`config.mk`:
```
export PLATFORM = asap7
export DESIGN_NAME = ctrl_reg_initiator
export DESIGN_NICKNAME = d
export VERILOG_FILES = /design/src/rtl/ctrl_reg_pkg.sv /design/src/rtl/ctrl_timeout_counter.sv /design/src/rtl/ctrl_reg_initiator.sv
export SDC_FILE = /design/constraint.sdc
export NUM_CORES = 1
export LEC_CHECK = 0
export ABC_AREA = 1
export ABC_CLOCK_PERIOD_IN_PS = 180
export BUFFER_PORTS_ARGS = -buffer_cell BUFx4_ASAP7_75t_R
export CAP_MARGIN = 15
export CORE_MARGIN = 2.5
export CORE_UTILIZATION = 28
export CORNER = BC
export DETAILED_ROUTE_END_ITERATION = 8
export PLACE_DENSITY_LB_ADDON = 0.2
export SYNTH_ARGS = -nofsm -noshare
export SYNTH_HDL_FRONTEND = slang
export SYNTH_SLANG_ARGS = --single-unit
```
`constraint.sdc`:
```
# times in ps, capacitances in fF
create_clock -name clk -period 180 [get_ports clk]
set_input_delay 18 -clock clk [delete_from_list [all_inputs] [get_ports clk]]
set_output_delay 18 -clock clk [all_outputs]
set_load 1 [all_outputs]
```
`src/rtl/ctrl_reg_pkg.sv`:
```
// rtl/ctrl_reg_pkg.sv - shared types and constants for the control register initiator
// Contents: FSM state enum, command header bit positions, register addresses,
// state-register encodings and a header reserved-bit check helper.
package ctrl_reg_pkg;

  typedef enum logic [2:0] {
    IDLE     = 3'd0,
    GET_DATA = 3'd1,
    WRITE    = 3'd2,
    READ     = 3'd3,
    RESP     = 3'd4
  } state_t;

  localparam int CMD_WRITE_BIT = 7;
  localparam int CMD_RSVD_MSB  = 6;
  localparam int CMD_RSVD_LSB  = 3;

  localparam logic [2:0] ADDR_PALETTE = 3'b000;
  localparam logic [2:0] ADDR_STATE   = 3'b001;

  localparam logic [7:0] STATE_NORMAL  = 8'd0;
  localparam logic [7:0] STATE_LOADING = 8'd1;
  localparam logic [7:0] STATE_BOOT    = 8'd2;

  // A header is malformed when any reserved bit is set.
  function automatic logic hdr_rsvd_err(input logic [7:0] hdr);
    return |hdr[CMD_RSVD_MSB:CMD_RSVD_LSB];
  endfunction

endpackage

```
`src/rtl/ctrl_timeout_counter.sv`:
```
// rtl/ctrl_timeout_counter.sv - wait-for-data timeout counter
// Ports:
//   clk, rst  : clock, synchronous active-high reset
//   clear     : force count to zero
//   enable    : advance count by one (stops at the last value)
//   expired   : count has reached TIMEOUT_CYCLES-1
module ctrl_timeout_counter #(
  parameter int TIMEOUT_CYCLES = 1024
) (
  input  logic clk,
  input  logic rst,
  input  logic clear,
  input  logic enable,
  output logic expired
);

  localparam int CW = (TIMEOUT_CYCLES > 1) ? $clog2(TIMEOUT_CYCLES) : 1;
  localparam logic [CW-1:0] LAST = CW'(TIMEOUT_CYCLES - 1);

  logic [CW-1:0] count;

  always_ff @(posedge clk) begin
    if (rst || clear) begin
      count <= '0;
    end else if (enable && !expired) begin
      count <= count + CW'(1);
    end
  end

  assign expired = (count == LAST);

endmodule

```
`src/rtl/ctrl_reg_initiator.sv`:
```
// rtl/ctrl_reg_initiator.sv - byte-stream to register read/write initiator
// Optional feature macro: CTRL_WRITE_ECHO_EN (read back and return every written register).
// Ports:
//   clk, rst                      : clock, synchronous active-high reset
//   cmd_data/cmd_valid/cmd_ready  : command byte stream from the bus bridge
//   rsp_data/rsp_valid/rsp_ready  : response byte stream to the bus bridge
//   reg_read_addr/reg_read_data   : register file read port (combinational data)
//   reg_write_addr/data/enable    : register file write port
//   err_count                     : saturating count of malformed headers and data timeouts
module ctrl_reg_initiator
  import ctrl_reg_pkg::*;
#(
  parameter int TIMEOUT_CYCLES = 1024,
  parameter int ADDR_W         = 3
) (
  input  logic              clk,
  input  logic              rst,
  input  logic [7:0]        cmd_data,
  input  logic              cmd_valid,
  output logic              cmd_ready,
  output logic [7:0]        rsp_data,
  output logic              rsp_valid,
  input  logic              rsp_ready,
  output logic [ADDR_W-1:0] reg_read_addr,
  input  logic [7:0]        reg_read_data,
  output logic [ADDR_W-1:0] reg_write_addr,
  output logic [7:0]        reg_write_data,
  output logic              reg_write_enable,
  output logic [7:0]        err_count
);

  state_t state;
  state_t next_state;

  logic cmd_xfer;
  logic rsp_xfer;
  logic rsvd_err;
  logic hdr_ok;
  logic timeout_expired;
  logic timeout_hit;
  logic to_clear;
  logic to_enable;

  assign cmd_xfer    = cmd_valid && cmd_ready;
  assign rsp_xfer    = rsp_valid && rsp_ready;
  assign rsvd_err    = hdr_rsvd_err(cmd_data);
  assign hdr_ok      = (state == IDLE) && cmd_xfer && !rsvd_err;
  // A byte arriving on the last allowed cycle still wins over the timeout.
  assign timeout_hit = (state == GET_DATA) && !cmd_xfer && timeout_expired;

  ctrl_timeout_counter #(
    .TIMEOUT_CYCLES(TIMEOUT_CYCLES)
  ) u_timeout (
    .clk    (clk),
    .rst    (rst),
    .clear  (to_clear),
    .enable (to_enable),
    .expired(timeout_expired)
  );

  always_comb begin
    next_state = state;
    to_clear   = 1'b1;
    to_enable  = 1'b0;
    case (state)
      IDLE: begin
        if (hdr_ok) begin
          next_state = cmd_data[CMD_WRITE_BIT] ? GET_DATA : READ;
        end
      end
      GET_DATA: begin
        to_clear = 1'b0;
        if (cmd_xfer) begin
          next_state = WRITE;
        end else if (timeout_expired) begin
          next_state = IDLE;
        end else begin
          to_enable = 1'b1;
        end
      end
      WRITE: begin
`ifdef CTRL_WRITE_ECHO_EN
        next_state = READ;
`else
        next_state = IDLE;
`endif
      end
      READ:    next_state = RESP;
      RESP:    if (rsp_xfer) next_state = IDLE;
      default: next_state = IDLE;
    endcase
  end

  always_ff @(posedge clk) begin
    if (rst) begin
      state            <= IDLE;
      cmd_ready        <= 1'b0;
      rsp_valid        <= 1'b0;
      rsp_data         <= 8'd0;
      reg_read_addr    <= '0;
      reg_write_addr   <= '0;
      reg_write_data   <= 8'd0;
      reg_write_enable <= 1'b0;
      err_count        <= 8'd0;
    end else begin
      state            <= next_state;
      // Outputs are registered, so they are decoded from the state being entered.
      cmd_ready        <= (next_state == IDLE) || (next_state == GET_DATA);
      reg_write_enable <= (next_state == WRITE);
      rsp_valid        <= (next_state == RESP);

      if (hdr_ok) begin
        if (cmd_data[CMD_WRITE_BIT]) begin
          reg_write_addr <= cmd_data[ADDR_W-1:0];
        end else begin
          reg_read_addr  <= cmd_data[ADDR_W-1:0];
        end
      end

      if ((state == GET_DATA) && cmd_xfer) begin
        reg_write_data <= cmd_data;
`ifdef CTRL_WRITE_ECHO_EN
        reg_read_addr  <= reg_write_addr;
`endif
      end

      if (state == READ) begin
        rsp_data <= reg_read_data;
      end

      if ((((state == IDLE) && cmd_xfer && rsvd_err) || timeout_hit) && (err_count != 8'hFF)) begin
        err_count <= err_count + 8'd1;
      end
    end
  end

endmodule

```
`asap7_excerpts/config.mk`:
```
# From asap7/config.mk (excerpt)
# A value set with ?= is a default, which the design's own settings replace.
export DONT_USE_CELLS          = *x1p*_ASAP7* *xp*_ASAP7*
export DONT_USE_CELLS          += SDF* ICG*
export PLACE_DENSITY ?= 0.60
export MIN_ROUTING_LAYER       ?= M2
export MIN_CLK_ROUTING_LAYER   ?= M4
export MAX_ROUTING_LAYER       ?= M7
```
`asap7_excerpts/tech.lef`:
```
# From asap7/lef/asap7_tech_1x_201209.lef (excerpt)
LAYER M2
  TYPE ROUTING ;
  DIRECTION HORIZONTAL ;
  WIDTH 0.018 ;
  PITCH 0.045 0.036 ;
END M2
LAYER M3
  TYPE ROUTING ;
  DIRECTION VERTICAL ;
  PITCH 0.036 ;
  WIDTH 0.018 ;
END M3
LAYER M4
  TYPE ROUTING ;
  DIRECTION HORIZONTAL ;
  PITCH 0.048 ;
  WIDTH 0.024 ;
END M4
LAYER M5
  TYPE ROUTING ;
  DIRECTION VERTICAL ;
  PITCH 0.048 ;
  WIDTH 0.024 ;
END M5
LAYER M6
  TYPE ROUTING ;
  DIRECTION HORIZONTAL ;
  PITCH 0.064 ;
  WIDTH 0.032 ;
END M6
LAYER M7
  TYPE ROUTING ;
  DIRECTION VERTICAL ;
  PITCH 0.064 ;
  WIDTH 0.032 ;
  TYPE ROUTING ;
  DIRECTION VERTICAL ;
END M7
# From asap7/lef/asap7sc7p5t_28_R_1x_220121a.lef (excerpt)
SITE asap7sc7p5t
  CLASS CORE ;
  SIZE 0.054 BY 0.270 ;
END asap7sc7p5t
```
`asap7_excerpts/setRC.tcl`:
```
# From asap7/setRC.tcl (excerpt)
# kohm/um and fF/um, for estimates until the routed wires are extracted.
set_layer_rc -layer M2 -resistance 4.62311E-02 -capacitance 1.84542E-01
set_layer_rc -layer M3 -resistance 3.63251E-02 -capacitance 1.53955E-01
set_layer_rc -layer M4 -resistance 2.03083E-02 -capacitance 1.89434E-01
set_layer_rc -layer M5 -resistance 1.93005E-02 -capacitance 1.71593E-01
set_layer_rc -layer M6 -resistance 1.18619E-02 -capacitance 1.76146E-01
set_layer_rc -layer M7 -resistance 1.25311E-02 -capacitance 1.47030E-01
set_wire_rc -signal -resistance 3.23151E-02 -capacitance 1.73323E-01
set_wire_rc -clock -resistance 5.13971E-02 -capacitance 1.44549E-01
```
`asap7_excerpts/cells.lib`:
```
/* An excerpt, not the whole library; the values are those that the flow read. It holds, for a
   selection of cell families, the type with the most total area after synthesis of run 1. Some
   cells of the worst setup path after synthesis of run 1 are included. Delay tables are given for
   some arcs of that path. Further tables are examples, with their first few index points only. All
   files have the units and conditions of the first. Everything else is left out. */
/* asap7/lib/NLDM/asap7sc7p5t_AO_RVT_FF_nldm_211120.lib.gz */
library (asap7sc7p5t_AO_RVT_FF_nldm_211120) {
  delay_model : table_lookup;
  capacitive_load_unit (1,ff);
  leakage_power_unit : "1pW";
  time_unit : "1ps";
  voltage_unit : "1V";
  nom_temperature : 0;
  nom_voltage : 0.77;
  operating_conditions (PVT_0P77V_0C) {
    process : 1;
    temperature : 0;
    voltage : 0.77;
  }
  cell (AOI21x1_ASAP7_75t_R) {
    area : 0.11664;
    leakage_power () {
      value : 80.7926;
    }
    pin (Y) {
      direction : output;
      function : "(!A1 * !B) + (!A2 * !B)";
    }
    pin (A1) {
      direction : input;
      capacitance : 1.23979;
    }
    pin (A2) {
      direction : input;
      capacitance : 1.08977;
    }
    pin (B) {
      direction : input;
      capacitance : 1.24162;
    }
  }
}
/* asap7/lib/NLDM/asap7sc7p5t_INVBUF_RVT_FF_nldm_220122.lib.gz */
library (asap7sc7p5t_INVBUF_RVT_FF_nldm_211120) {
  cell (INVx1_ASAP7_75t_R) {
    area : 0.04374;
    leakage_power () {
      value : 32.6162;
    }
    pin (Y) {
      direction : output;
      function : "!A";
    }
    pin (A) {
      direction : input;
      capacitance : 0.683716;
    }
  }
}
/* asap7/lib/NLDM/asap7sc7p5t_OA_RVT_FF_nldm_211120.lib.gz */
library (asap7sc7p5t_OA_RVT_FF_nldm_211120) {
  lu_table_template (delay_template_7x7_x1) {
    variable_1 : input_net_transition;
    variable_2 : total_output_net_capacitance;
  }
  cell (OA21x2_ASAP7_75t_R) {
    area : 0.10206;
    leakage_power () {
      value : 118.393;
    }
    pin (Y) {
      direction : output;
      function : "(A1 * B) + (A2 * B)";
    }
    pin (A1) {
      direction : input;
      capacitance : 0.618357;
    }
    pin (A2) {
      direction : input;
      capacitance : 0.64849;
    }
    pin (B) {
      direction : input;
      capacitance : 0.636321;
    }
  }
  cell (OAI21x1_ASAP7_75t_R) {
    area : 0.11664;
    pin (Y) {
      direction : output;
      function : "(!A1 * !A2) + (!B)";
      timing () {
        related_pin : "A2";
        timing_sense : negative_unate;
        timing_type : combinational;
        cell_rise (delay_template_7x7_x1) {
          index_1 ("5, 10, 20, 40, 80, 160, 320");
          index_2 ("0.72, 1.44, 2.88, 5.76, 11.52, 23.04, 46.08");
          values ( \
            "7.62249, 9.5004, 13.1941, 20.5259, 35.1274, 64.3086, 122.646", \
            "8.79694, 10.7015, 14.4116, 21.754, 36.3768, 65.5727, 123.861", \
            "10.6223, 12.7978, 16.8088, 24.1873, 38.8103, 68.0325, 126.366", \
            "13.2696, 15.9262, 20.5735, 28.794, 43.4584, 72.717, 131.206", \
            "17.2274, 20.5181, 26.2519, 36.0986, 52.9224, 82.4706, 140.835", \
            "23.354, 27.4966, 34.5892, 46.7621, 66.4664, 100.974, 160.968", \
            "32.9131, 38.2257, 47.4283, 62.7154, 87.3468, 128.026, 197.173" \
          );
        }
      }
    }
    pin (A1) {
      direction : input;
      capacitance : 1.23921;
    }
    pin (A2) {
      direction : input;
      capacitance : 1.07892;
    }
    pin (B) {
      direction : input;
      capacitance : 1.37889;
    }
  }
}
/* asap7/lib/NLDM/asap7sc7p5t_SIMPLE_RVT_FF_nldm_211120.lib.gz */
library (asap7sc7p5t_SIMPLE_RVT_FF_nldm_250407) {
  lu_table_template (delay_template_7x7) {
    variable_1 : input_net_transition;
    variable_2 : total_output_net_capacitance;
  }
  cell (NAND3x1_ASAP7_75t_R) {
    area : 0.16038;
    cell_leakage_power : 109.163;
    leakage_power () {
      value : 109.163;
    }
    pin (Y) {
      direction : output;
      function : "(!A) + (!B) + (!C)";
    }
    pin (A) {
      direction : input;
      capacitance : 1.42068;
    }
    pin (B) {
      direction : input;
      capacitance : 1.38196;
    }
    pin (C) {
      direction : input;
      capacitance : 1.33341;
    }
  }
  cell (NOR3x2_ASAP7_75t_R) {
    area : 0.2916;
    pin (Y) {
      direction : output;
      function : "(!A * !B * !C)";
      timing () {
        related_pin : "A";
        timing_sense : negative_unate;
        timing_type : combinational;
        cell_fall (delay_template_7x7) {
          index_1 ("5, 10, 20, 40, 80, 160, 320");
          index_2 ("1.44, 2.88, 5.76, 11.52, 23.04, 46.08, 92.16");
          values ( \
            "6.8736, 8.78423, 12.3652, 19.2429, 32.7934, 59.7337, 113.56", \
            "8.31206, 10.2311, 13.8524, 20.7942, 34.3865, 61.3881, 115.228", \
            "10.2493, 12.7746, 16.8942, 23.8987, 37.5592, 64.5868, 118.51", \
            "12.8707, 16.1355, 21.4776, 29.9639, 43.8891, 71.0152, 125.013", \
            "16.5309, 20.7167, 27.6834, 38.7476, 55.9961, 83.9249, 137.911", \
            "21.755, 27.2284, 36.1958, 50.6947, 73.3796, 108.117, 163.877", \
            "29.2134, 36.3377, 48.2366, 66.9949, 96.6545, 142.219, 212.179" \
          );
        }
      }
    }
    pin (A) {
      direction : input;
      capacitance : 2.90047;
    }
    pin (B) {
      direction : input;
      capacitance : 2.83544;
    }
    pin (C) {
      direction : input;
      capacitance : 2.63188;
    }
  }
}
/* asap7/lib/NLDM/asap7sc7p5t_SEQ_RVT_FF_nldm_220123.lib */
library (asap7sc7p5t_SEQ_RVT_FF_nldm_220123) {
  power_lut_template (passive_power_template_7x1) {
    variable_1 : input_transition_time;
  }
  cell (DFFHQNx1_ASAP7_75t_R) {
    area : 0.2916;
    leakage_power () {
      value : 150.698;
    }
    pin (QN) {
      direction : output;
      function : "IQN";
    }
    pin (CLK) {
      direction : input;
      capacitance : 0.52201;
      internal_power () {
        when : "(!D * !QN)";
        fall_power (passive_power_template_7x1) {
          index_1 ("5, 10, 20");
          values ( \
            "0.729938, 0.724046, 0.718802" \
          );
        }
      }
    }
    pin (D) {
      direction : input;
      capacitance : 0.62135;
    }
    ff (IQN,IQNN) {
      clocked_on : "CLK";
      next_state : "!D";
    }
  }
}
```
# Use of the excerpt's cells after synthesis of run 1
[synth_cells_by_type]
columns = ["cell", "count", "area_um2"]
rows = [
  ["DFFHQNx1", 45, 13.122],
  ["OA21x2", 43, 4.389],
  ["AOI21x1", 18, 2.100],
  ["INVx1", 48, 2.100],
  ["NAND3x1", 11, 1.764],
  ["OAI21x1", 13, 1.516],
  ["NOR3x2", 2, 0.583],
  ["other types (18)", 83, 8.777],
  ["total", 263, 34.350],
]

# Slew, load and delay along the worst setup path after synthesis of run 1
# Ideal clock, no wire load.
[synth_path_start]
path_type = "reg-to-reg"
launch_clock_arrival_ps = 0.0
[synth_arcs]
columns = ["cell", "pins", "edges", "input_slew_ps", "fanout", "load_fF", "arc_delay_ps", "out_arrival_ps"]
rows = [
  ["DFFHQNx1", "CLK->QN", "rise->rise", 0.0, 4, 4.97, 47.6, 47.6],
  ["NOR2x2", "A->Y", "rise->fall", 37.6, 4, 5.06, 20.1, 67.7],
  ["NAND2x2", "A->Y", "fall->rise", 23.3, 4, 5.50, 19.4, 87.1],
  ["NOR3x2", "A->Y", "rise->fall", 24.4, 2, 3.64, 14.7, 101.7],
  ["NAND2x2", "B->Y", "fall->rise", 24.5, 2, 2.16, 12.4, 114.1],
  ["NOR2x1", "B->Y", "rise->fall", 18.6, 7, 7.55, 26.3, 140.4],
  ["OAI21x1", "A2->Y", "fall->rise", 42.3, 1, 1.22, 15.4, 155.8],
  ["AOI21x1", "A1->Y", "rise->fall", 21.7, 1, 0.62, 9.5, 165.2],
]
[synth_capture]
t_arrival_ps = 165.2
t_required_ps = 168.4
slack_ps = 3.2

==> results, run 1 <==
- The final count of hold timing violations is 1.
- The number of distinct library cell variants in the gate-level netlist after synthesis is 25.
- The diode insertion count for antenna repair is 0.
- Among all cell types in the netlist, the one instantiated most often is INVx1_ASAP7_75t_R.
- The worst ir drop on vdd is 3.78 mV.
- Setup violations remaining at the end of the flow were counted as 0.
- The clock transition at the registers of the reported paths is about 21 ps.
- The aggregate negative setup slack is 0 ps.
- The cell area that synthesis handed to floorplanning was 34.4 um^2.
- The mean instance size in the synthesized netlist is 0.131 um^2.
- The routed length on M4 is 92 um.
- Counting flops and latches in the post-synthesis netlist gives 45.
- Clock tree synthesis inserted a total of 5 buffers.
- After synthesis, the most frequently instantiated cells are INVx1_ASAP7_75t_R, DFFHQNx1_ASAP7_75t_R, OA21x2_ASAP7_75t_R, NOR2x1_ASAP7_75t_R, AOI21x1_ASAP7_75t_R.
- The number of nets with antenna violations after detailed routing is 0.
- For this run, the number of standard cells in the final layout without fillers is 427.
- For this run, design rule violations remaining after detail routing come to 0.
- The end of the worst hold path is reg_write_enable.
- The classification of the worst setup path is register to register.
- The tree is rooted in a BUFx4_ASAP7_75t_R.
- After detailed routing, the number of vias per cell comes to between 5 and 6.
- The clock reaches the later pin of the worst-skew pair after 44 ps.
- The run finished, with violations left.
- The area taken by multi-input logic gates is 18.3 um^2.
- For this run, the post-layout net count is 366.
- In this run the critical register-to-register path is launched from state[0].
- The total half-perimeter wirelength after legalization and detailed placement is 568 um.
- The number of cells produced by synthesis is 263.
- The number of placed I/O pins is 53.
- In the final layout, the share of cells above drive strength 1 is 0.487.
- The number of buffers added on ports is 52.
- The total count of max-transition violations in the final report is 0.
- The average wire per cell in the routed design is 1.64 um.
- The first TritonRoute pass finished after 2 iterations.
- The global placer's final weighted congestion is ~0.51.
- CTS built an H-tree with a depth of 2.
- The worst endpoint required time is 213 ps.
- The total global routing track utilization is 0.0340.
- The number of nets produced by synthesis is 283.
- The setup slack on the worst flop-to-flop path is 8 ps.
- The highest attainable clock frequency is 5.83 GHz.
- The count of warnings emitted by yosys is 1.
- Setup repair after global routing left no endpoint under its margin.
- At the pin with the least slew margin, the transition time is 60.0 ps.
- The final reports fail on hold timing.
- Yosys attributes the largest share of cell area to DFFHQNx1_ASAP7_75t_R, OA21x2_ASAP7_75t_R, AOI21x1_ASAP7_75t_R.
- Of all nets on the critical path, the largest fanout is 6.
- The worst register-to-register path ends at u_timeout.count[7].
- After floorplanning, the core was divided into 40 placement rows.
- The total M3 wirelength after detailed routing is around 310 um.
- The clock passes through at most 2 buffers.
- Along the worst hold path, the cell count comes to 3.
- The global-route wire length before repair is 1150 um.
- The sum of overflow across all layers after global routing is 0.
- Once placement finished, the instance area stood at 42.9 um^2.
- The die is 16.1 um tall.
- The CTS tree is built.
- The source of the worst hold timing path is rst.
- The power density over the cells is 14,600 mW/mm^2.
- The starting utilization of the core area is 0.289.
- The pin count of the biggest net entering global routing is 20.
- Including well taps, the total number of placed cells is 405.
- The leakage power summed over all cells is around 30 nW.
- The worst setup path is captured at a register.
- After filler insertion, the fill cell instance count of the layout stands at 610.
- The final instance area is around 45 um^2.
- The proportion of synthesized flip-flops having asynchronous set or reset is 0.
- The number of violations reported at the end of detailed-routing iteration 0 is 33.
- The area growth from synthesis to layout is 30.9%.
- Prior to clock tree synthesis, the placed netlist has a worst setup slack of -0.574 ps.
- The die is 16.1 um wide.
- The highest signal layer in the routed design is M5.
- The sequential fraction of the synthesis area is 0.382.
- The path class of the tightest hold or removal check is input pin to register.
- The worst register-to-register path has a depth of 8.
- The detailed router put a total of 282 um of wire on M2.
- After floorplanning, the core was sized to cover between 100 and 150 um^2.
- The clock net in this run drives a total of 45 sinks.
- STA classifies the critical path startpoint as a register.
- The number of maximum-capacitance violations is 0.
- Headroom to the max-slew limit came out at 0.813.
- The total wire length is roughly 700 um.
- The final critical-path share of the clock period is 0.954.
- The data arrival time of the critical path is 205 ps.
- The minimum hold slack is -0.852 ps.
- Of all cell types, the one taking the most synthesized area is DFFHQNx1_ASAP7_75t_R.
- The number of global-route vias before repair is 2,285.
- At the end of the flow the core is filled with cells to 0.378.
- Setup slack on the critical path of the routed design comes to 8.36 ps.
- The most frequently used flop master after synthesis is DFFHQNx1_ASAP7_75t_R.
- The share of the synthesized area in the top cell type is 0.382.
- The minimum clock period after layout is 172 ps.
- The detailed router placed roughly 2,300 vias in this run.
- The die area is 258 um^2.
- Across the whole layout, storage elements account for about 13 um^2.
- The worst clock skew is ~3.3 ps.
## sequential cells by signal (all words and copies together) (netlist names)
signal	count
err_count	8
u_timeout.count	10
rsp_valid	1
reg_read_addr	3
reg_write_addr	3
state	2
rsp_data	8
cmd_ready	1
reg_write_data	8
reg_write_enable	1
## placed cells by master (no fill, tap or decap), types with 8 or more instances in the layout
cell type	count
AND3x1_ASAP7_75t_R	8
AOI21x1_ASAP7_75t_R	18
BUFx2_ASAP7_75t_R	13
BUFx3_ASAP7_75t_R	16
BUFx4_ASAP7_75t_R	57
DFFHQNx1_ASAP7_75t_R	45
INVx1_ASAP7_75t_R	48
NAND2x1_ASAP7_75t_R	8
NAND2x2_ASAP7_75t_R	9
NAND3x1_ASAP7_75t_R	11
NOR2x1_ASAP7_75t_R	20
OA21x2_ASAP7_75t_R	43
OAI21x1_ASAP7_75t_R	13
## per-layer routing
metal	GRT usage	vias to the layer above
M1	-	1000
M2	0.0698	1170
M3	0.0602	87
M4	0.0278	29
M5	0.00943	0
M6	0	0
M7	0	-
## how the worst max path moves through the flow
stage / startpoint / endpoint / slack [ps] / cells after the start
5_1_grt: u_timeout.count[1] / u_timeout.count[7] / 0.6 / 7
2_1_floorplan: err_count[0] / err_count[0] / 3 / 7
6_report: state[0] / u_timeout.count[7] / 8 / 8
3_5_place_dp: u_timeout.count[1] / err_count[6] / -0.6 / 7
4_1_cts: u_timeout.count[1] / err_count[6] / 5 / 7
3_3_place_gp: u_timeout.count[1] / err_count[6] / 1 / 7
## critical path: stages, from the launching register on
cell                  delay [ps]
DFFHQNx1_ASAP7_75t_R          47
INVx2_ASAP7_75t_R             11
AND3x2_ASAP7_75t_R            25
NAND2x2_ASAP7_75t_R           10
BUFx6f_ASAP7_75t_R            14
NOR2x2_ASAP7_75t_R            15
BUFx3_ASAP7_75t_R             20
OAI21x1_ASAP7_75t_R            9
AOI21x1_ASAP7_75t_R            9
## area by class of cell
| type | instances | area share |
|---|---|---|
| Sequential cell | 45 | 0.292 |
| Inverter | 53 | 0.0542 |
| Tap cell | 80 | 0.0519 |
| Timing Repair Buffer | 83 | 0.178 |
| Clock inverter | 1 | 0.00162 |
| Multi-Input combinational cell | 158 | 0.407 |
| Clock buffer | 7 | 0.0156 |
## power by group
part           leakage (nW)  internal [mW]  switching, mW
clock                 0.560         0.0903          0.125
sequential             7.41          0.377        0.00202
combinational          22.0         0.0345         0.0284
total                  30.0          0.502          0.155
## kinds of logic (layout without fill, tap and decap cells)
kind of cell | Yosys count | count (layout) | synth area share
compound gates | 79 | 79 | 0.253
simple gates | 73 | 73 | 0.250
flops | 45 | 45 | 0.382
xor+xnor | 6 | 6 | 0.0280
buf+inv | 60 | 144 | 0.0879
## metrics by stage
stage / total power, mW / hold WS (ps)
floorplan: 0.424 / 23.6
global route: 0.676 / 0.148
global placement: 0.449 / 39.2
CTS: 0.663 / 0.402
detailed placement: 0.449 / 40.0
finish: 0.657 / -0.852
## repair_timing
item | CTS | global route
endpoints found under the hold margin | 15 | 0
setup buffers | 0 | 2
gates resized for setup | 0 | 4
endpoints found under the setup margin | 0 | 8
hold buffers | 12 | 0
Power figures use the tool's default switching activity.
==> run 2: changes to the inputs <==
--- a/config.mk
+++ b/config.mk
@@ -16,4 +16,6 @@
 export PLACE_DENSITY_LB_ADDON = 0.2
 export SYNTH_ARGS = -nofsm -noshare
 export SYNTH_HDL_FRONTEND = slang
+export SYNTH_HIERARCHICAL = 1
+export SYNTH_MINIMUM_KEEP_SIZE = 0
 export SYNTH_SLANG_ARGS = --single-unit
==> run 2 against run 1 <==
The run ends with setup timing unresolved; critical path type unchanged; worst hold slack better by 4.9 ps; clock skew shrank 0.85 ps; largest cell class unchanged; sequential cell count unchanged; critical endpoint is now u_timeout/count[1]; via count grew 8.1%; die area is 3.6% higher; maximum frequency down 8.9%.
==> results, run 2 <==
- The register with the most flip-flops in the layout has 10 of them.
- The sum of overflow across all layers after global routing is 0.
- The number of maximum-capacitance violations is 0.
- Counting along the longest clock path gives a buffer depth of 2.
- The final net count is 402.
- The dominant cell type by area after synthesis is DFFHQNx1_ASAP7_75t_R.
- The number of global-route vias before repair is 2,424.
- For this run, the number of Yosys warnings is 33.
- The CTS tree is built.
- For this run, the register share of the synthesized area comes to 0.363.
- The final core area utilization is 0.395.
- The highest attainable clock frequency is 5.31 GHz.
- In the post-synthesis netlist, the biggest area contributors are DFFHQNx1_ASAP7_75t_R, OA21x2_ASAP7_75t_R, INVx1_ASAP7_75t_R.
- The data arrival time of the critical path is 222 ps.
- By count the netlist is led by INVx1_ASAP7_75t_R, DFFHQNx1_ASAP7_75t_R, OA21x2_ASAP7_75t_R, NOR2x1_ASAP7_75t_R, AOI21x1_ASAP7_75t_R.
- The number of violations reported at the end of detailed-routing iteration 0 is 19.
- Setup violations remaining at the end of the flow were counted as 16.
- The slowest stage of the critical path belongs to the cell DFFHQNx1_ASAP7_75t_R.
- The share of the synthesized area in the top cell type is 0.363.
- In the synthesized netlist the dominant register cell turns out to be DFFHQNx1_ASAP7_75t_R.
- The mean instance size in the synthesized netlist is 0.131 um^2.
- The starting utilization of the core area is 0.289.
- The via count is roughly 2,500.
- The number of cells produced by synthesis is 277.
- The diode insertion count for antenna repair is 0.
- The total count of max-transition violations in the final report was 0.
- Summing every instance area after synthesis gives about 36 um^2.
- The depth of the worst hold-timing path is 3.
- The number of design rule violations left after detail routing is 0.
- The final count of hold timing violations was 0.
- The power density over the cells is approximately 15,000 mW/mm^2.
- The average wire per cell in the routed design is 1.64 um.
- The signal on the critical path passes through NOR2x1, NAND2x1, INVx2, NAND2x2, INVx2, INVx3, AND2x4, OAI21x1, INVx2, NAND2x1, AOI21x1.
- The die covers 268 um^2.
- In the synthesized netlist the async set-or-reset flop fraction comes to 0.
- After clock tree synthesis, the clock-pin slew on the worst setup and hold paths is between 20 and 25 ps.
- Fill cells in the final layout number about 630.
- 53 I/O pins were placed.
- Counting every sink on the clock net gives 45.
- The total half-perimeter wirelength after legalization and detailed placement is between 600 and 700 um.
- The critical path endpoint category is a register.
- The depth of the CTS H-tree is 2.
- The cell type group with the largest total delay on the critical path is simple AND/OR/NAND/NOR gates.
- The number of distinct library cell variants in the gate-level netlist after synthesis is 28.
- The first-pass iteration count of the detailed router is 4.
- Across the routed clock network, the largest skew measured is 2.43 ps.
- The worst path in the final design needs a cycle of 188 ps, including I/O delays and setup.
- Entering global routing, the biggest net connects 16 pins.
- The global placer's final weighted congestion is between 0.5 and 0.6.
- The CTS root buffer is BUFx4_ASAP7_75t_R.
- The most frequent standard cell in the layout excluding fill and tap cells is BUFx4_ASAP7_75t_R.
- The setup slack on the worst flop-to-flop path is -8 ps.
- The signed area change from the synthesized netlist to the final layout is 36.5%.
- The first global-routing pass estimated 1230 um of wire.
- For the worst setup path, the data required time is 213 ps.
- The classification of the worst setup path is register to register.
- The maximum cell stage delay along the critical path is 44 ps.
- The die boundary height is 16.4 um.
- For the final routed database, the setup TNS stands at -94.7 ps.
- The number of cells on the worst reg-to-reg path is 11.
- Measured against its own limit, the worst slew margin works out to 0.838.
- Clock latency on the worst-skew pair, taken at its later pin, is 44 ps.
- The register containing the most flip-flops in the final layout is u_timeout/count.
- Synthesis produced a netlist with a net count of 297.
- Counting buffers and inverters, the worst setup path is 11 cells deep.
- The number of vias per cell is between 5 and 6.
- Counting flops and latches in the post-synthesis netlist gives 45.
- Counting stages on the worst path, the most repeated cell is INVx2_ASAP7_75t_R.
- The launching element type of the critical path is a register.
- The core region is between 100 and 150 um^2.
- The worst ir drop on vdd is 4.69 mV.
- The final reports fail on setup timing.
- The top fanout value on the critical path is 5.
- The total global routing track utilization is 0.0363.
- The number of buffers added on ports is 52.
- The top cell types in the final layout, fill and taps aside, are BUFx4_ASAP7_75t_R, INVx1_ASAP7_75t_R, DFFHQNx1_ASAP7_75t_R, OA21x2_ASAP7_75t_R, BUFx3_ASAP7_75t_R.
- TritonCTS created 5 clock buffers.
- Of the cells placed in the final design, the portion with a size suffix greater than 1 is 0.517.
- Setup repair after global routing could not meet its margin everywhere.
- For this block, the routed nets add up to between 700 and 800 um of wire.
- The flow ran to the end, but the final reports show violations.
- The slew of the pin with the lowest slew margin is 51.9 ps.
- In this run the remaining antenna-violating nets after routing total 0.
- The worst path buffer plus inverter count is 4.
- The final worst slack is -8.49 ps.
- The class of the worst hold path is input pin to register.
- The leakage power summed over all cells is 34.8 nW.
- The number of rows created at floorplan is 41.
- The final critical-path share of the clock period is 1.05.
- The most frequent cell after synthesis is INVx1_ASAP7_75t_R.
- The width of the chip is 16.4 um.
run 2: changes by cell type after synthesis, sizes merged, moves of 2 or more:
| cell | change |
|---|---|
| NAND2 | +5 |
| OAI21 | -2 |
| NAND3 | +2 |
| XOR2 | +2 |
| AOI211 | +4 |
| OA21 | -7 |
| AND2 | +2 |
| AOI21 | -3 |
| AND3 | -5 |
| NOR2 | +10 |
| INV | +8 |
run 2: cell type report:
cell class | count | area [um^2] | area share
clock buffers | 7 | 1.06 | 0.0216
clock inverters | 1 | 0.0729 | 0.00148
inverters | 61 | 2.93 | 0.0594
multi-input cells | 165 | 19.8 | 0.402
flip-flops and latches | 45 | 13.1 | 0.266
well taps | 82 | 2.39 | 0.0484
repair buffers | 104 | 9.93 | 0.201
run 2: logic make-up after synthesis:
kind of cell    Yosys count  synth area share
flops                    45             0.363
simple gates             88             0.294
compound gates           69             0.215
xor+xnor                  8            0.0355
buf+inv                  67            0.0935
run 2: worst paths after layout:
path,startpoint,to
max reg2reg,u_timeout/count[4],u_timeout/count[1]
min reg2reg,reg_write_addr[1],reg_write_addr[1]
max,u_timeout/count[4],u_timeout/count[1]
min,reg_read_data[4],rsp_data[4]
run 2: routing by layer:
metal	up-vias	part of all wire	track usage	wire [um]
M4	32	0.10	0.0219	79
M5	0	0.041	0.0124	31
M6	0	0	0	0
M1	1068	-	-	-
M3	94	0.44	0.0643	334
M2	1278	0.42	0.0802	318
M7	-	0	0	0
run 2: stage by stage:
step	hold WS, ps	area (um^2)	setup WS, ps	power [mW]	instances
3_3_place_gp	40.4	46.3	-17.9	0.452	436
2_1_floorplan	22.1	36.2	-40.5	0.425	277
5_1_grt	2.17	49.4	-17.5	0.758	465
4_1_cts	2.73	49.1	-10.2	0.744	462
3_5_place_dp	40.0	46.3	-19.6	0.452	436
6_report	4.04	49.4	-8.49	0.738	465
run 2: timing repair:
item	CTS	global route
setup endpoints to repair	18	21
pin swaps	16	10
hold buffers	15	0
gates resized for setup	3	1
cloned	0	0
setup buffers	3	3
endpoints found under the hold margin	21	0
run 2: worst min-delay path, cell delays in order:
cell,delay [ps]
BUFx2_ASAP7_75t_R,10
BUFx4_ASAP7_75t_R,17
OA21x2_ASAP7_75t_R,16
run 2: report_power, final:
| group | switching, mW | total, mW | internal (mW) |
|---|---|---|---|
| clock network | 0.134 | 0.290 | 0.157 |
| registers | 0.00205 | 0.379 | 0.377 |
| logic | 0.0329 | 0.0693 | 0.0364 |
| total | 0.169 | 0.738 | 0.570 |
==> run 3: changes to the inputs <==
--- a/config.mk
+++ b/config.mk
@@ -8,9 +8,8 @@
 export ABC_AREA = 1
 export ABC_CLOCK_PERIOD_IN_PS = 180
 export BUFFER_PORTS_ARGS = -buffer_cell BUFx4_ASAP7_75t_R
-export CAP_MARGIN = 15
 export CORE_MARGIN = 2.5
-export CORE_UTILIZATION = 28
+export CORE_UTILIZATION = 51
 export CORNER = BC
 export DETAILED_ROUTE_END_ITERATION = 8
 export PLACE_DENSITY_LB_ADDON = 0.2
==> run 3 against run 2 <==
Worst hold slack got worse by 2.2 ps; worst setup slack got worse by 5.9 ps; critical endpoint is now u_timeout/count[0]; the flow still finishes with violations (setup timing); utilization up 34 points; sequential power hardly changed; wire length is 4.7% lower; die area down 33%; sequential cell count unchanged; power up 4.9%; maximum frequency shrank 3.0%; clock skew is 1.7 ps higher.
==> results, run 3 (synthesized netlist as in run 2, its figures left out) <==
- The data arrival time of the critical path is 226 ps.
- The depth of the worst hold-timing path is 3.
- 0 antenna diodes ended up in the layout.
- The run finished, with violations left.
- The final count of hold timing violations was 0.
- The depth of the CTS H-tree is 2.
- Leaving out fill and tap cells, the most frequent cell in the layout is BUFx4_ASAP7_75t_R.
- After floorplanning, the core was divided into 30 placement rows.
- In the routed design, unresolved DRC markers number 0.
- The number of maximum-capacitance violations is 0.
- In this run the clock root is driven by a BUFx2_ASAP7_75t_R.
- Clock tree synthesis inserted a total of 5 buffers.
- The post-place setup slack is -17.4 ps.
- The via count is 2,522.
- The final setup violation count is 18.
- The first-pass iteration count of the detailed router is 3.
- Across the whole layout, storage elements account for 13.1 um^2.
- The worst endpoint required time is 212 ps.
- The pin count of the biggest net entering global routing is 17.
- The first routing iteration left ~60 violations.
- The width of the chip is 13.4 um.
- The total wire length is 728 um.
- The clock latency of the later-clocked register in the worst-skew pair is 42 ps.
- The signed area change from the synthesized netlist to the final layout is 37.5%.
- VDD sags by at most 6.86 mV.
- The total count of max-transition violations in the final report is 0.
- The path with the worst hold slack has its endpoint at state[1].
- The minimum clock period after layout is 194 ps.
- Along the worst path, the maximum fanout reaches 4.
- The final reports fail on setup timing.
- The cell depth of the worst flop-to-flop path is 11.
- After detailed routing, the number of vias per cell comes to 5.65.
- Clock tree synthesis found a total of 45 sinks.
- Once layout is done, the placed cells without fillers occupy 49.7 um^2.
- After clock tree synthesis, the clock-pin slew on the worst setup and hold paths is ~32 ps.
- The die boundary height is roughly 13 um.
- In this run the count of I/O pins placed on the die edge is 53.
- The number of nets with antenna violations after detailed routing is 0.
- The source of the worst register-to-register timing path is u_timeout/count[5].
- The register with the most flip-flops in the layout has 10 of them.
- At the end of routability-driven placement, the weighted congestion stood at approximately 0.52.
- The number of global-route vias before repair is about 2,500.
- The final critical-path share of the clock period is 1.08.
- TritonCTS built the clock tree.
- The launching element type of the critical path is a register.
- At the end of the flow, the number of nets in the layout was 405.
- The worst clock skew is 4.10 ps.
- The core region is 67.8 um^2.
- The global-route wire length before repair is 1200 um.
- In this run the power density over the cells is 15,600 mW/mm^2.
- The layout has 308 filler cells.
- The min-delay analysis places its worst path in the category input pin to register.
- Setup repair after global routing could not meet its margin everywhere.
- The area taken by multi-input logic gates is 20.3 um^2.
- The maximum clock path buffer count is 2.
- More flip-flops sit in one register than any other, and that register is u_timeout/count.
- The die area is 180 um^2.
- The classification of the worst setup path is register to register.
- Derived from the worst setup path, the maximum achievable clock frequency is about 5.1 GHz.
- The critical path endpoint category is a register.
- In the layout the commonest cells are BUFx4_ASAP7_75t_R, INVx1_ASAP7_75t_R, DFFHQNx1_ASAP7_75t_R, OA21x2_ASAP7_75t_R, BUFx3_ASAP7_75t_R.
- The average wire per cell in the routed design is 1.63 um.
- The post-placement cell area is 45.7 um^2.
- In this run the most critical hold path is launched from rst.
- The leakage power summed over all cells is 36.0 nW.
- The total half-perimeter wirelength after legalization and detailed placement is 572 um.
- The total global routing track utilization is 0.0511.
- The setup slack on the worst flop-to-flop path is -14 ps.
- The fraction of layout cells with a size suffix above 1 is 0.534.
- For this configuration, the core starts out at a cell density of 0.533.
- In this run the tightest slew margin relative to its limit is 0.842.
- The final worst slack is -14.4 ps.
- For the pin with the worst max-slew slack, the measured transition is 50.5 ps.
- In this run the tool buffered the top-level ports with 52 buffer cells.
- The endpoint identified for the worst register-to-register timing path is u_timeout/count[0].
- The sum of overflow across all layers after global routing is 0.
-- run 3: where the power goes --
group / internal, mW / switching, mW / total (mW)
sequential: 0.377 / 0.00211 / 0.379
combinational: 0.0369 / 0.0335 / 0.0704
clock: 0.193 / 0.132 / 0.325
-- run 3: layer usage --
metal / GRT usage / vias to the layer above / wire length, um
M1: - / 1072 / -
M2: 0.107 / 1324 / 272
M3: 0.0964 / 101 / 340
M4: 0.0292 / 25 / 86
M5: 0.0170 / 0 / 28
M6: 0 / 0 / 0
M7: 0 / - / 0
-- run 3: critical path: stages (launching register included) --
cell,delay [ps]
DFFHQNx1_ASAP7_75t_R,46
NOR2x1_ASAP7_75t_R,13
NAND2x1_ASAP7_75t_R,16
INVx2_ASAP7_75t_R,10
NAND2x2_ASAP7_75t_R,10
INVx2_ASAP7_75t_R,7
INVx3_ASAP7_75t_R,8
AND2x4_ASAP7_75t_R,16
OAI21x1_ASAP7_75t_R,14
BUFx6f_ASAP7_75t_R,17
XNOR2x2_ASAP7_75t_R,18
NOR2x1_ASAP7_75t_R,7
-- run 3: what timing repair did --
| action | CTS | global route |
|---|---|---|
| resized for setup | 6 | 5 |
| endpoints found under the setup margin | 18 | 18 |
| hold buffers | 16 | 0 |
| pin swaps | 20 | 8 |
| setup buffers | 6 | 4 |
| hold endpoints to repair | 23 | 0 |
-- run 3: layout make-up --
type / instances / area share
sequential: 45 / 0.264
tap: 60 / 0.0352
inverter: 61 / 0.0592
multi-input combinational: 165 / 0.408
timing repair buffer: 107 / 0.208
clock buffer: 8 / 0.0264
-- run 3: worst max path at each step --
stage,from,to
after detailed placement,u_timeout/count[5],err_count[3]
after global placement,u_timeout/count[4],err_count[3]
after CTS,u_timeout/count[3],u_timeout/count[0]
after floorplan,u_timeout/count[0],u_timeout/count[6]
final,u_timeout/count[5],u_timeout/count[0]
after global routing,u_timeout/count[5],u_timeout/count[7]
-- run 3: per-stage QoR --
step | setup TNS [ps] | std cells | utilization | power [mW] | hold WS [ps]
2_1_floorplan | -639 | 277 | - | 0.425 | 22.1
3_3_place_gp | -218 | 413 | 0.673 | 0.452 | 35.5
3_5_place_dp | -267 | 413 | 0.673 | 0.452 | 35.2
4_1_cts | -145 | 443 | 0.725 | 0.777 | 1.01
5_1_grt | -307 | 446 | 0.734 | 0.792 | 0.361
6_report | -167 | 446 | 0.734 | 0.775 | 1.83
